==> src/rtl/debug_trace_buffer_pkg.sv <==
// debug_trace_pkg: shared types and record layout for the debug trace buffer.
// DEBUG_TRACE_TIMESTAMP_EN adds a third (timestamp) word to every record.
package debug_trace_pkg;
    typedef enum logic [1:0] {IDLE = 2'd0, ARMED = 2'd1, TRIGGERED = 2'd2, DUMP = 2'd3} trace_state_t;
    typedef struct packed {
        logic [8:0] pc;
        logic [6:0] opcode;
        logic       reg_write;
        logic [4:0] reg_num;
        logic       mem_wr;
        logic [8:0] mem_addr;
    } trace_rec_t;
`ifdef DEBUG_TRACE_TIMESTAMP_EN
    localparam int WORDS_PER_REC = 3;
`else
    localparam int WORDS_PER_REC = 2;
`endif
    localparam int W0_MEM_ADDR  = 0;
    localparam int W0_MEM_WR    = 9;
    localparam int W0_REG_NUM   = 10;
    localparam int W0_REG_WRITE = 15;
    localparam int W0_OPCODE    = 16;
    localparam int W0_PC        = 23;
endpackage

==> src/rtl/debug_trace_buffer_ram.sv <==
// trace_ram: simple dual-port record store, synchronous write, registered read.
module trace_ram #(
    parameter int DEPTH = 16,
    parameter int WIDTH = 64
) (
    input  logic                     clk,
    input  logic                     we,
    input  logic [$clog2(DEPTH)-1:0] waddr,
    input  logic [WIDTH-1:0]         wdata,
    input  logic [$clog2(DEPTH)-1:0] raddr,
    output logic [WIDTH-1:0]         rdata
);
    logic [WIDTH-1:0] mem [DEPTH];

    always_ff @(posedge clk) begin
        if (we) mem[waddr] <= wdata;
        rdata <= mem[raddr];
    end
endmodule

==> src/rtl/debug_trace_buffer.sv <==
// debug_trace_buffer: circular trace capture with PC trigger and oldest-first word stream.
// Define DEBUG_TRACE_TIMESTAMP_EN to append a 16-bit timestamp word to each record.
module debug_trace_buffer
    import debug_trace_pkg::*;
#(
    parameter int DEPTH     = 16,
    parameter int POST_TRIG = 8,
    parameter int PC_W      = 9,
    parameter int DATA_W    = 32
) (
    input  logic                     clk,
    input  logic                     reset,
    input  logic                     arm,
    input  logic                     stop,
    input  logic                     trig_en,
    input  logic [PC_W-1:0]          trig_pc,
    input  logic                     rec_valid,
    input  logic [PC_W-1:0]          pc,
    input  logic [6:0]               opcode_wb,
    input  logic                     reg_write,
    input  logic [4:0]               reg_num,
    input  logic [DATA_W-1:0]        wb_data,
    input  logic                     mem_wr,
    input  logic [PC_W-1:0]          mem_addr,
    output logic                     rd_valid,
    input  logic                     rd_ready,
    output logic [DATA_W-1:0]        rd_data,
    output logic                     rd_last,
    output logic [1:0]               state_o,
    output logic [$clog2(DEPTH):0]   rec_count
);
    localparam int PTR_W = $clog2(DEPTH);
    localparam int CNT_W = PTR_W + 1;
    localparam int REC_W = WORDS_PER_REC * DATA_W;

    trace_state_t     state, state_d;
    logic [PTR_W-1:0] wr_ptr, wr_ptr_d, rd_ptr, raddr, post_cnt;
    logic [CNT_W-1:0] rec_count_d, dump_rem;
    logic             wrapped, wrapped_d, primed, capture, store, trig_hit, xfer, last_word;
    logic [1:0]       word_sel;
    trace_rec_t       w0;
    logic [REC_W-1:0] wdata, rdata;

    assign state_o   = state;
    assign capture   = state == ARMED || state == TRIGGERED;
    assign store     = capture && rec_valid;
    assign trig_hit  = trig_en && rec_valid && pc == trig_pc;
    assign xfer      = rd_valid && rd_ready;
    assign last_word = word_sel == 2'(WORDS_PER_REC - 1);
    assign rd_last   = rd_valid && last_word && dump_rem == CNT_W'(1);
    assign rd_data   = rd_valid ? rdata[int'(word_sel)*DATA_W +: DATA_W] : '0;
    // Look ahead on the record advance so the registered read is ready with no bubble.
    assign raddr     = (xfer && last_word) ? rd_ptr + 1'b1 : rd_ptr;
    assign wr_ptr_d    = store ? wr_ptr + 1'b1 : wr_ptr;
    assign wrapped_d   = wrapped || (store && wr_ptr == PTR_W'(DEPTH - 1));
    assign rec_count_d = (store && rec_count != CNT_W'(DEPTH)) ? rec_count + 1'b1 : rec_count;

    always_comb begin
        w0 = '0;
        w0[W0_PC +: 9]       = pc[8:0];
        w0[W0_OPCODE +: 7]   = opcode_wb;
        w0[W0_REG_WRITE]     = reg_write;
        w0[W0_REG_NUM +: 5]  = reg_num;
        w0[W0_MEM_WR]        = mem_wr;
        w0[W0_MEM_ADDR +: 9] = mem_addr[8:0];
    end

`ifdef DEBUG_TRACE_TIMESTAMP_EN
    logic [15:0] ts;

    always_ff @(posedge clk) begin
        if (reset) ts <= '0;
        else ts <= (state == IDLE && arm) ? '0 : ts + 1'b1;
    end

    assign wdata = {DATA_W'(ts), wb_data, DATA_W'(w0)};
`else
    assign wdata = {wb_data, DATA_W'(w0)};
`endif

    always_comb begin
        state_d = state;
        unique case (state)
            IDLE:      state_d = arm ? ARMED : IDLE;
            ARMED:     state_d = (stop || (trig_hit && POST_TRIG == 0)) ? DUMP : trig_hit ? TRIGGERED : ARMED;
            TRIGGERED: state_d = (stop || (rec_valid && post_cnt == PTR_W'(1))) ? DUMP : TRIGGERED;
            DUMP:      state_d = ((!primed && dump_rem == '0) || (xfer && rd_last)) ? IDLE : DUMP;
        endcase
    end

    always_ff @(posedge clk) begin
        if (reset) state <= IDLE;
        else state <= state_d;
    end

    always_ff @(posedge clk) begin
        if (reset) begin
            wr_ptr    <= '0;
            rec_count <= '0;
            wrapped   <= 1'b0;
            post_cnt  <= '0;
            rd_ptr    <= '0;
            dump_rem  <= '0;
            word_sel  <= '0;
            primed    <= 1'b0;
            rd_valid  <= 1'b0;
        end else begin
            if (state == IDLE && arm) begin
                wr_ptr    <= '0;
                rec_count <= '0;
                wrapped   <= 1'b0;
                post_cnt  <= '0;
            end else begin
                wr_ptr    <= wr_ptr_d;
                rec_count <= rec_count_d;
                wrapped   <= wrapped_d;
            end
            if (state == ARMED && trig_hit) post_cnt <= PTR_W'(POST_TRIG);
            else if (state == TRIGGERED && rec_valid) post_cnt <= post_cnt - 1'b1;
            if (capture && state_d == DUMP) begin
                rd_ptr   <= wrapped_d ? wr_ptr_d : '0;
                dump_rem <= rec_count_d;
                word_sel <= '0;
                primed   <= 1'b0;
            end else if (state == DUMP) begin
                if (!primed) begin
                    primed   <= 1'b1;
                    rd_valid <= dump_rem != '0;
                end else if (xfer) begin
                    if (rd_last) rd_valid <= 1'b0;
                    else if (last_word) begin
                        word_sel <= '0;
                        rd_ptr   <= rd_ptr + 1'b1;
                        dump_rem <= dump_rem - 1'b1;
                    end else word_sel <= word_sel + 1'b1;
                end
            end
        end
    end

    trace_ram #(.DEPTH(DEPTH), .WIDTH(REC_W)) u_ram (
        .clk   (clk),
        .we    (store),
        .waddr (wr_ptr),
        .wdata (wdata),
        .raddr (raddr),
        .rdata (rdata)
    );
endmodule

==> config.mk <==
export PLATFORM = asap7
export DESIGN_NAME = debug_trace_buffer
export DESIGN_NICKNAME = d
export VERILOG_FILES = /design/src/rtl/debug_trace_buffer_pkg.sv /design/src/rtl/debug_trace_buffer_ram.sv /design/src/rtl/debug_trace_buffer.sv
export SDC_FILE = /design/constraint.sdc
export NUM_CORES = 1
export LEC_CHECK = 0
export BUFFER_PORTS_ARGS = -buffer_cell BUFx2_ASAP7_75t_R
export CAP_MARGIN = 20
export CORE_AREA = 1 1 39.1 39.3
export CORNER = TC
export DETAILED_ROUTE_END_ITERATION = 7
export DIE_AREA = 0 0 40.1 40.3
export PLACE_DENSITY = 0.68
export SYNTH_ARGS = -nofsm -noshare
export SYNTH_HDL_FRONTEND = slang
export SYNTH_SLANG_ARGS = --single-unit
==> constraint.sdc <==
# times in ps, capacitances in fF
create_clock -name clk -period 373 [get_ports clk]
set_input_delay 18.65 -clock clk [delete_from_list [all_inputs] [get_ports clk]]
set_output_delay 18.65 -clock clk [all_outputs]
set_load 2 [all_outputs]
; ---- Word-level counts from Yosys, hierarchy flattened
; Memory sizes are Yosys's and may differ from the RTL's. A register that Yosys moved wholly into a read port is not among the register bits.
; Index checks and enable logic that the tools add are counted.
[op_classes]
add_sub_neg = 6
n_eq_ne = 13
shifts = 1
muxes = 32
bitwise = 2
n_reduce_logical = 36
[op_table]
columns = op, n
row1 = $shiftx 64x8->32, 1
row2 = $mux 4, 12
row3 = $mux 5, 7
row4 = $mux 32, 1
row5 = $logic_and 1x1->1, 16
row6 = $reduce_bool 2->1, 5
row7 = $eq 9x9->1, 1
row8 = $add 4x1->4 const B, 2
row9 = $mux 2, 4
row10 = $pmux 2 s4, 1
row11 = $reduce_and 4->1, 2
row12 = $mux 1, 7
row13 = $eq 2x2->1 const B, 3
row14 = $reduce_or 2->1, 3
row15 = $add 5x1->5 const B, 1
row16 = $eq 5x1->1 const B, 1
row17 = $logic_not 5->1, 1
row18 = $ne 5x5->1 const B, 1
row19 = $reduce_and 5->1, 1
row20 = $reduce_bool 5->1, 1
row21 = $sub 5x1->5 const B, 1
row22 = $eq 2x1->1 const B, 2
row23 = $eq 4x1->1 const B, 1
row24 = $eq 4x4->1 const B, 1
row25 = other kinds (9), 14
[word_totals]
ff_bits = 29
ram_bits = 1024
out_inout_bits = 41
elab_cells = 102
n_memories = 1
[mem_list]
columns = memory, depth, width, rd, rd_clocked_by_memory_dff, write_ports, line_no
row1 = u_ram.mem, 16, 64, 1, 1, 1, debug_trace_buffer_ram.sv:13  ; logic [WIDTH-1:0] mem [DEPTH];

; ---- Logic depth before layout (Yosys ltp)
; Gate-level depths: netlist of run 1.
[logic_depth]
depth_word = 11
ltp_mapped = 10
depth_no_buf = 7

; ---- Cells and area by module
; A second synthesis of run 1 with hierarchy kept.
[unflattened]
cells_unflattened = 5768
hier_area_um2 = 731.683
[by_module_without_submodules]
columns = mod, instances, cells_per_inst, area_per_inst_um2, seq_area_each_um2
row1 = trace_ram, 1, 5446, 695.481, 317.261
row2 = debug_trace_buffer, 1, 322, 36.202, 8.456

; ---- Worst setup path before layout of run 1
; No wires, ideal clock.
[synth_path]
path_type = register to register
from = register word_sel[0]
to = register u_ram.rdata[0], read port of u_ram.mem
setup_ps = 5.4
arrival_time_ps = 343.5
required_ps = 367.6
path_slack_ps = 24.2
path_stages_with_launch = 10
path_buffers = 3
period_less_slack_ps = 348.8
cell_sequence = DFFHQNx1 > BUFx3 > OR4x1 > XOR2x2 > BUFx2 > BUFx2 > NAND2x1 > OA211x2 > OA33x2 > AND2x2
[synth_between]
elab_chain_cells = 3
[synth_rtl]
columns = item, line_no
row1 = start: declaration, debug_trace_buffer.sv:40  ; logic [1:0] word_sel;
row2 = start signal: assignment, debug_trace_buffer.sv:135  ; end else word_sel <= word_sel + 1'b1;
row3 = $eq 2x1->1, debug_trace_buffer.sv:49  ; assign last_word = word_sel == 2'(WORDS_PER_REC - 1);
row4 = $logic_and 1x1->1, debug_trace_buffer.sv:53  ; assign raddr = (xfer && last_word) ? rd_ptr + 1'b1 : rd_ptr;
row5 = $mux 4, debug_trace_buffer.sv:53
row6 = end: declaration, debug_trace_buffer_ram.sv:11  ; output logic [WIDTH-1:0] rdata
; No other way between the ends.
; A chain may end at the register's enable or synchronous reset.

; ---- Final worst setup path of run 1
[layout_path]
from = register word_sel[1]
to = register u_ram.rdata[53], read port of u_ram.mem
; Same word-level chain as after synthesis.

==> flow_summary.ini, run 1 <==
[worst_setup_path]
crit_required_ps = 473
critPathKind = reg -> reg
r2r_slack_ps = -15
reg2reg_to = u_ram.rdata[53]$_DFF_P_
r2r_start = word_sel[1]$_SDFFE_PP0P_
cp-start-kind = flip-flop
critPathMaxFanout = 22
crit_path_end_kind = flip-flop
startpoint = word_sel[1]$_SDFFE_PP0P_
arrival_ps = 488
crit_end = u_ram.rdata[53]$_DFF_P_
reg2reg_depth = 10

[logic_synthesis]
synth.distinct_cells = 29
syn_area_um2 = 721
yosysWarnings = 1
syn-num-nets = 5778
synth_seq_cells = 1117
ys_seq_area_share_pct = 45.2
syn_inst = 5698
avgSynthCellArea_um2 = 0.127

[floorplanning]
die_y_um = 40.3
pin_count = 121
die_area_mm2 = 0.00162
start_util_pct = 49.8
die_w_um = 40.1
coreArea_mm2 = 0.00145
rows = 141

[sta]
finalCriticalPeriod_ps = 388
hold_viol_final = 0
setup_tns_ps = -577
worst_pin_slew_ps = 128
setup_ws_ps = -14.9
slew_headroom_pct = 60.1
clock_skew_ps = 12.9
timing.final.crit_share_pct = 104
rsz0062_at_grt = true
fmax_mhz = 2580
maxSlewViolCount = 0
setup_violations = 60

[clock_network]
cts_tree = done
cts_made_buffers = 59
insertion_delay_ps = 113
cts_buffer_depth = 3
cts_max_level = 2
cts_root_buffer = BUFx8
clk_pin_slew_ps = 20
cts.sinks = 1117

[layout]
final_common_cell = DFFHQNx1
final_core_util_pct = 55.4
fill_cells = 7360
mostFrequentLayoutCells = 1117 x DFFHQNx1, 1032 x AO21x1, 967 x NOR2x1
antenna_cells = 0
finalNetCount = 6095
fin_cells = 6417
area_growth_syn_to_layout_pct = 11.4
drive_gt1_share_pct = 29.1

[pwr]
powerDensity_mw_per_mm2 = 10500
finalPower_mw = 8.46
ir_worst_vdd_v = 0.0113
p_leak_nw = 842

[status]
violations = negative setup slack
status = finished, violations left

[place]
gp_congestion = 0.575
place_ws_ps = -4.97
place_inst = 5928
io_buffers = 120
place_hpwl_um = 10300

[route]
wl_m3_um = 7910
m4_length_um = 1810
vias = 50000
wl_m2_um = 6880
ant_nets = 0
drc = 0
drt_iter0_drc = 1709
avgViaCountPerCell = 7.79
first_pass_iters = 4
finalWirelength_um = 16900
wl_per_cell_um = 2.63

[global_route]
grt_max_degree = 61
grt_usage_pct = 11.9
grt_first_pass_wirelength_um = 24600
grt_pass1_vias = 43400
grt_overflow = 0

[job]
cap_violations = 0

[hold_path]
hold_class = in -> reg
whs_path_depth = 5
==> worst min path at each step <==
stage,startpoint,end
final,wb_data[8],u_ram.mem[11][40]$_DFFE_PP_
after detailed placement,reset,state_o[1]$_SDFF_PP0_
after floorplan,mem_addr[1],u_ram.mem[15][1]$_DFFE_PP_
after global placement,reset,state_o[1]$_SDFF_PP0_
after global routing,wb_data[7],u_ram.mem[2][39]$_DFFE_PP_
after CTS,wb_data[3],u_ram.mem[14][35]$_DFFE_PP_
==> synthesized netlist by cell type <==
| cell type | number | share of area, % |
|---|---|---|
| NOR3x1 | 3 | 0.067 |
| NAND2x1 | 556 | 6.7 |
| OA33x2 | 130 | 2.6 |
| OR3x1 | 12 | 0.15 |
| XNOR2x2 | 18 | 0.40 |
| AND3x1 | 24 | 0.29 |
| AND5x1 | 9 | 0.15 |
| OR4x1 | 6 | 0.085 |
| OA211x2 | 547 | 8.8 |
| INVx2 | 1 | 0.0081 |
| AO32x1 | 1 | 0.016 |
| AOI21x1 | 9 | 0.15 |
| XOR2x2 | 5 | 0.11 |
| XNOR2x1 | 2 | 0.049 |
| NOR2x1 | 967 | 12 |
| AND4x1 | 6 | 0.085 |
| BUFx3 | 35 | 0.42 |
| OAI22x1 | 1 | 0.020 |
| OAI21x1 | 1 | 0.016 |
| AOI211x1 | 2 | 0.049 |
| AOI22x1 | 1 | 0.020 |
| OR2x2 | 11 | 0.13 |
| BUFx2 | 473 | 4.8 |
| AND2x2 | 140 | 1.7 |
| BUFx6f | 1 | 0.020 |
| DFFHQNx1 | 1117 | 45 |
| INVx1 | 573 | 3.5 |
| AO21x1 | 1033 | 13 |
| OA21x2 | 14 | 0.20 |
==> metal layers <==
| layer | share of wire (%) | GRT usage [%] | vias up |
|---|---|---|---|
| M1 | - | - | 19500 |
| M2 | 41 | 30.8 | 27500 |
| M3 | 47 | 23.6 | 2824 |
| M4 | 11 | 2.07 | 198 |
| M5 | 1.6 | 1.50 | 0 |
| M6 | 0 | 0 | 0 |
| M7 | 0 | 0 | - |
==> worst max-delay path, cell delays in order, from the launching register on <==
cell,delay (ps)
DFFHQNx1,56
INVx1,14
OR4x1,48
XOR2x2,49
BUFx12f,24
BUFx12f,31
BUFx12f,25
NAND2x1,10
OA211x2,37
OA33x2,41
AND2x2,21
==> stage by stage <==
stage / cell area [um^2] / hold slack, ps
global route: 803 / 1.56
global placement: 738 / 60.9
floorplan: 721 / 26.8
detailed placement: 738 / 61.1
CTS: 793 / 0.459
finish: 803 / 9.70
==> power breakdown <==
group	internal (mW)	switching, mW	total [mW]	leakage [nW]
combinational	0.751	0.517	1.27	562
sequential	4.26	0.287	4.54	241
clock	1.38	1.26	2.65	39.4
==> layout make-up <==
class / count / area [um^2] / share of cell area [%]
Tap cell: 353 / 10.3 / 1.28
Clock buffer: 93 / 24.4 / 3.03
Inverter: 574 / 25.2 / 3.14
Multi-Input combinational cell: 3499 / 334 / 41.6
Timing Repair Buffer: 764 / 81.6 / 10.2
Sequential cell: 1117 / 326 / 40.5
Clock inverter: 17 / 1.85 / 0.230
==> kinds of logic after synthesis <==
kind of cell	share of synthesized area [%]
and+or+nand+nor	21.1
xor gates and xnor gates	0.560
buffers and inverters	8.71
AOI/OAI and AO/OA	24.5
DFF	45.2
==> repair_timing <==
| action | CTS | global route |
|---|---|---|
| setup buffers | 6 | 6 |
| pin swaps | 9 | 23 |
| resized for setup | 64 | 114 |
| hold buffers | 327 | 0 |
| endpoints found under the hold margin | 1052 | 0 |
| gates cloned | 12 | 28 |
| setup endpoints to repair | 78 | 89 |
==> registers in the layout, indices dropped and copies added, names as in the netlist, 2 cells and up <==
name,flops
dump_rem,5
post_cnt,4
rd_ptr,4
rec_count,5
state_o,2
u_ram.mem,1024
u_ram.rdata,64
word_sel,2
wr_ptr,4
No activity file was read; power rests on OpenSTA's default activity.
==> run 2, diff against run 1 <==
--- a/config.mk
+++ b/config.mk
@@ -11,7 +11,7 @@
 export CORNER = TC
 export DETAILED_ROUTE_END_ITERATION = 7
 export DIE_AREA = 0 0 40.1 40.3
-export PLACE_DENSITY = 0.68
+export PLACE_DENSITY = 0.71
 export SYNTH_ARGS = -nofsm -noshare
 export SYNTH_HDL_FRONTEND = slang
 export SYNTH_SLANG_ARGS = --single-unit
==> constraint.sdc (replaced) <==
# times in ps, capacitances in fF
create_clock -name clk -period 315 [get_ports clk]
set_input_delay 15.75 -clock clk [delete_from_list [all_inputs] [get_ports clk]]
set_output_delay 15.75 -clock clk [all_outputs]
set_load 2 [all_outputs]
==> run 2 against run 1 <==
The run still ends with negative setup slack unresolved. Register-to-register slack got worse by 60 ps. Core utilization rose by 0.63 points. Final area rose by 1.1%. Clock skew rose by 1.8 ps. Global-route usage rose by 0.13 points. Combinational power rose by 20%. Critical path depth fell by 1. Critical endpoint is now u_ram.rdata[47]$_DFF_P_.
==> flow_summary.ini, run 2 (same netlist as run 1, synthesis figures left out) <==
[status]
status = finished, violations left
violations = negative setup slack

[place]
gp_congestion = 0.581
place_inst = 6013
place_hpwl_um = 10900
place_ws_ps = -60.3
io_buffers = 120

[clock_network]
clk_pin_slew_ps = 20
cts_root_buffer = BUFx8
cts_buffer_depth = 3
insertion_delay_ps = 116
cts_made_buffers = 57
cts.sinks = 1117
cts_tree = done
cts_max_level = 2

[pwr]
p_leak_nw = 869
netSwitchingPower_mw = 2.46
clkPwrFrac_pct = 30.7
p_int_mw = 7.52
swShare_pct = 24.6
comb_power_share_pct = 15.3
ir_worst_vdd_v = 0.00903
powerDensity_mw_per_mm2 = 12300
power.share.sequential_pct = 54.0

[worst_setup_path]
arrival_ps = 489
critPathMaxFanout = 26
r2r_slack_ps = -75
reg2reg_to = u_ram.rdata[47]$_DFF_P_
cp-start-kind = flip-flop
critPathKind = reg -> reg
crit_required_ps = 414
r2r_start = word_sel[0]$_SDFFE_PP0P_
reg2reg_depth = 9
crit_path_end_kind = flip-flop

[global_route]
grt_use_m4_pct = 3.52
m3_usage_pct = 23.5
grt_busiest_layer = M2
grt_overflow = 0
use_m2_pct = 30.4
grt_usage_pct = 12.0
grt_max_degree = 59
grt_first_pass_wirelength_um = 24800
grt_pass1_vias = 44000

[floorplanning]
start_util_pct = 49.8
pin_count = 121
coreArea_mm2 = 0.00145
die_area_mm2 = 0.00162
die_y_um = 40.3
rows = 141
die_w_um = 40.1

[sta]
whs_ps = 8.13
setup_ws_ps = -75.0
maxSlewViolCount = 0
timing.final.crit_share_pct = 124
slew_headroom_pct = 64.2
rsz0062_at_grt = true
clock_skew_ps = 14.8
hold_viol_final = 0
worst_pin_slew_ps = 115
fmax_mhz = 2560
finalCriticalPeriod_ps = 390
setup_violations = 443

[route]
drc = 0
ant_nets = 0
avgViaCountPerCell = 7.75
first_pass_iters = 5
vias = 50000
drt_iter0_drc = 1458
finalWirelength_um = 16900
wl_per_cell_um = 2.61

[hold_path]
hold_class = in -> reg
min_to = u_ram.mem[0][24]$_DFFE_PP_
whs_path_depth = 7
hp-start = pc[1]

[layout]
final_common_cell = DFFHQNx1
largest_reg_flops = 1024
fin_cells = 6445
fill_cells = 7132
biggestRegsByFlops = u_ram.mem (1024), u_ram.rdata (64)
regMostFlops = u_ram.mem
finalNetCount = 6124
drive_gt1_share_pct = 29.7
antenna_cells = 0
area_growth_syn_to_layout_pct = 12.6
mostFrequentLayoutCells = 1116 x DFFHQNx1, 1032 x AO21x1, 966 x NOR2x1

[job]
cap_violations = 0
==> run 2: changes by cell type in the layout (fill, tap and decap cells not counted), sizes merged <==
cell and delta:
AND2 +2, INV -5, BUF +29, CKINVDC +2
==> run 2: per-stage QoR <==
step | cell area [um^2] | total power [mW] | util [%] | TNS [ps]
floorplan | 726 | 6.65 | - | -5091
global placement | 746 | 6.95 | 51.5 | -4437
CTS | 806 | 9.98 | 55.6 | -7194
detailed placement | 746 | 6.96 | 51.5 | -4840
global route | 813 | 10.2 | 56.1 | -12218
finish | 813 | 9.98 | 56.1 | -6958
==> run 2: area by class of cell <==
| cell class | instances | area, um^2 | share of cell area, % |
|---|---|---|---|
| Clock buffer | 93 | 23.5 | 2.89 |
| Clock inverter | 14 | 2.29 | 0.282 |
| Inverter | 574 | 25.3 | 3.12 |
| Multi-Input combinational cell | 3501 | 336 | 41.3 |
| Sequential cell | 1117 | 326 | 40.1 |
| Tap cell | 353 | 10.3 | 1.27 |
| Timing Repair Buffer | 793 | 89.9 | 11.1 |
==> run 2: how the worst max path moves through the flow <==
stage                                         from                 endpoint  slack [ps]  depth (start not counted)
final                     word_sel[0]$_SDFFE_PP0P_  u_ram.rdata[47]$_DFF_P_         -75                          9
after global routing      word_sel[1]$_SDFFE_PP0P_  u_ram.rdata[47]$_DFF_P_         -81                         10
after floorplan           word_sel[0]$_SDFFE_PP0P_  u_ram.rdata[53]$_DFF_P_         -22                          9
after detailed placement  word_sel[1]$_SDFFE_PP0P_  u_ram.rdata[34]$_DFF_P_         -60                          9
after global placement    word_sel[1]$_SDFFE_PP0P_  u_ram.rdata[35]$_DFF_P_         -62                          9
after CTS                 word_sel[1]$_SDFFE_PP0P_  u_ram.rdata[40]$_DFF_P_         -60                         10
==> run 2: critical path, cell delays in order (launching register included) <==
cell and delay, ps:
DFFHQNx2 63, OR4x1 49, XOR2x2 43, BUFx3 22, BUFx16f 25, BUFx6f 40
NAND2x1 11, OA211x2 37, OA33x2 40, AND2x2 21
==> run 2: what timing repair did <==
action	in CTS	in global routing
setup endpoints to repair	722	895
hold endpoints to repair	1053	0
pin swaps	41	8
setup buffers	13	8
hold buffers	273	0
cloned	19	14
gates resized for setup	223	69
==> run 2: per-layer routing <==
metal | up-vias | wire, um
M1 | 19500 | -
M2 | 27300 | 6620
M3 | 2901 | 7780
M4 | 196 | 2210
M5 | 12 | 222
M6 | 0 | 20
M7 | - | 0
==> run 2: power groups by stage <==
stage | Sequential, mW | Combinational (mW) | Clock (mW)
after CTS | 5.40 | 1.52 | 3.07
after global placement | 5.53 | 1.42 | 0
after floorplan | 5.43 | 1.22 | 0
final | 5.39 | 1.53 | 3.06
after global routing | 5.40 | 1.59 | 3.18
after detailed placement | 5.53 | 1.44 | 0
==> run 3, diff against run 2 <==
--- a/config.mk
+++ b/config.mk
@@ -5,13 +5,14 @@
 export SDC_FILE = /design/constraint.sdc
 export NUM_CORES = 1
 export LEC_CHECK = 0
+export ABC_AREA = 1
 export BUFFER_PORTS_ARGS = -buffer_cell BUFx2_ASAP7_75t_R
 export CAP_MARGIN = 20
-export CORE_AREA = 1 1 39.1 39.3
+export CORE_AREA = 1 1 40.4 40.6
 export CORNER = TC
 export DETAILED_ROUTE_END_ITERATION = 7
-export DIE_AREA = 0 0 40.1 40.3
-export PLACE_DENSITY = 0.71
+export DIE_AREA = 0 0 41.4 41.6
+export PLACE_DENSITY = 0.8
 export SYNTH_ARGS = -nofsm -noshare
 export SYNTH_HDL_FRONTEND = slang
 export SYNTH_SLANG_ARGS = --single-unit
==> run 3 against run 2 <==
The run still ends with negative setup slack unresolved. Wire length increased by 7.6%. Critical path depth is 5 higher. Fmax grew 5.0%. Core utilization increased by 0.33 points. Final cell count grew 8.0%. Sequential share of layout area decreased by 2.9 points. Die area is 6.6% higher. Sequential cell count unchanged. Clock skew fell by 0.60 ps. Worst hold slack worse by 0.97 ps. Critical path type unchanged. Critical endpoint is now u_ram.rdata[27]$_DFF_P_. Largest cell class unchanged. Largest power group unchanged.
==> flow_summary.ini, run 3 <==
[logic_synthesis]
synth_most_common_cell = AO21x1
async_reset_ff_share_pct = 0
synth_common_cells = 1180 x AO21x1, 1166 x NOR2x1, 1117 x DFFHQNx1, 629 x AOI21x1, 436 x INVx1
synth_area_leaders = DFFHQNx1 42%, AO21x1 13%, NOR2x1 13%
synth.distinct_cells = 32
ys_seq_area_share_pct = 42.2
yosysWarnings = 1
syn_area_um2 = 772
yosysTopAreaCell = DFFHQNx1
yosysTopAreaCellShare_pct = 42.2
syn-num-nets = 6146
synth_flop_cell = DFFHQNx1
avgSynthCellArea_um2 = 0.127
synth_seq_cells = 1117
syn_inst = 6066

[route]
finalWirelength_um = 18100
ant_nets = 0
m4_length_um = 2450
first_pass_iters = 4
drt_iter0_drc = 1114
wl_m3_um = 8790
drc = 0
wl_m2_um = 6600
vias = 53700
avgViaCountPerCell = 7.72
wl_per_cell_um = 2.60

[layout]
drive_gt1_share_pct = 20.1
biggestRegsByFlops = u_ram.mem (1024), u_ram.rdata (64)
mostFrequentLayoutCells = 1172 x AO21x1, 1134 x NOR2x1, 1115 x DFFHQNx1
final_common_cell = AO21x1
area_growth_syn_to_layout_pct = 13.4
largest_reg_flops = 1024
fin_cells = 6963
regMostFlops = u_ram.mem
fin_area_um2 = 875
antenna_cells = 0
finalNetCount = 6629

[pwr]
ir_worst_vdd_v = 0.00561
p_leak_nw = 941
comb_power_share_pct = 18.3
netSwitchingPower_mw = 2.84
power.share.sequential_pct = 52.4
p_int_mw = 7.51
clkPwrFrac_pct = 29.3
powerDensity_mw_per_mm2 = 11800
swShare_pct = 27.4

[sta]
hold_viol_final = 0
rsz0062_at_grt = true
worst_pin_slew_ps = 180
setup_ws_ps = -56.6
timing.final.crit_share_pct = 118
maxSlewViolCount = 0
whs_ps = 7.15
clock_skew_ps = 14.2
fmax_mhz = 2690
setup_violations = 1089
finalCriticalPeriod_ps = 372
slew_headroom_pct = 43.9

[floorplanning]
coreArea_mm2 = 0.00155
die_area_mm2 = 0.00172
rows = 146
die_w_um = 41.4
die_y_um = 41.6
start_util_pct = 49.7
pin_count = 121

[worst_setup_path]
cp-start-kind = flip-flop
crit_path_end_kind = flip-flop
crit_required_ps = 410
arrival_ps = 467
critPathMaxFanout = 13
critPathKind = reg -> reg

[status]
status = finished, violations left
violations = negative setup slack

[clock_network]
cts_buffer_depth = 3
cts_root_buffer = BUFx8
cts.sinks = 1117
cts_made_buffers = 58
clk_pin_slew_ps = 18
cts_tree = done
insertion_delay_ps = 118
cts_max_level = 2

[place]
gp_congestion = 0.580
io_buffers = 120
place_hpwl_um = 12100
place_inst = 6518
placed_cell_area_um2 = 812

[global_route]
grt_first_pass_wirelength_um = 26700
grt_pass1_vias = 48200
grt_max_degree = 65
grt_usage_pct = 12.1
grt_overflow = 0

[job]
cap_violations = 0

[hold_path]
hold_class = in -> reg
[run 3: changes by cell type in the layout (fill, tap and decap cells not counted), moves of 139 or more]
cell / delta
AOI21x1: +620
OA211x2: -546
OAI21x1: +413
NAND2x1: -251
NOR2x1: +168
AO21x1: +140
INVx1: -139
[run 3: critical path, cell delays in order, from the launching register on]
cell	delay, ps
DFFHQNx1	58
NOR2x1	22
INVx2	17
NOR2x2	20
INVx3	17
NAND2x2	11
OAI21x1	12
BUFx6f	30
INVx11	16
BUFx24	39
AOI21x1	21
OAI21x1	15
AOI21x1	17
OAI21x1	15
NAND2x1	14
[run 3: worst paths after layout]
| path | startpoint | end | slack, ps | cells past startpoint |
|---|---|---|---|---|
| worst max register to register | rd_valid$_SDFFE_PP0P_ | u_ram.rdata[27]$_DFF_P_ | -57 | 14 |
| worst min register to register | u_ram.mem[7][46]$_DFFE_PP_ | u_ram.mem[7][46]$_DFFE_PP_ | 65 | 2 |
| worst min-delay path | wb_data[9] | u_ram.mem[14][41]$_DFFE_PP_ | 7 | 5 |
| worst max-delay path | rd_valid$_SDFFE_PP0P_ | u_ram.rdata[27]$_DFF_P_ | -57 | 14 |
[run 3: layer usage]
| layer | vias up | part of all wire [%] | track usage, % |
|---|---|---|---|
| M1 | 20700 | - | - |
| M2 | 29500 | 36 | 30.0 |
| M3 | 3309 | 48 | 24.8 |
| M4 | 228 | 14 | 2.70 |
| M5 | 0 | 1.6 | 1.41 |
| M6 | 0 | 0 | 0 |
| M7 | - | 0 | 0 |
[run 3: cell type report]
type	count	area (um^2)
Clock buffer	94	23.0
Fill cell	7227	677
Sequential cell	1117	326
Clock inverter	14	1.60
Multi-Input combinational cell	3981	388
Inverter	444	20.0
Timing Repair Buffer	944	106
Timing Repair inverter	3	0.306
Tap cell	366	10.7
[run 3: cell families after synthesis]
| logic type | Yosys count | synth area share [%] |
|---|---|---|
| AO/OA/AOI/OAI | 2363 | 31.0 |
| XOR/XNOR | 23 | 0.478 |
| buffers and inverters | 970 | 8.12 |
| flip-flops | 1117 | 42.2 |
| AND/OR/NAND/NOR | 1593 | 18.2 |
[run 3: timing repair]
action	4_1_cts	5_1_grt
endpoints found under the hold margin	1049	0
endpoints found under the setup margin	1068	1115
cloned	9	22
setup buffers	17	19
resized for setup	155	83
pin swaps	12	23
hold buffers	270	0
[run 3: through the flow]
| step | total power [mW] | TNS (ps) | utilization, % | setup slack [ps] |
|---|---|---|---|---|
| after floorplan | 7.06 | -2662 | - | -14.3 |
| after global placement | 7.33 | -9633 | 52.3 | -66.6 |
| after detailed placement | 7.36 | -11749 | 52.3 | -69.8 |
| after CTS | 10.3 | -18647 | 55.8 | -54.8 |
| after global routing | 10.6 | -33724 | 56.4 | -66.2 |
| final | 10.4 | -23624 | 56.4 | -56.6 |
[run 3: power by group through the flow]
stage	combinational [mW]	sequential, mW	clock (mW)
CTS	1.87	5.44	3.02
floorplan	1.58	5.48	0
global placement	1.76	5.57	0
detailed placement	1.78	5.58	0
finish	1.90	5.43	3.03
global route	1.99	5.44	3.14
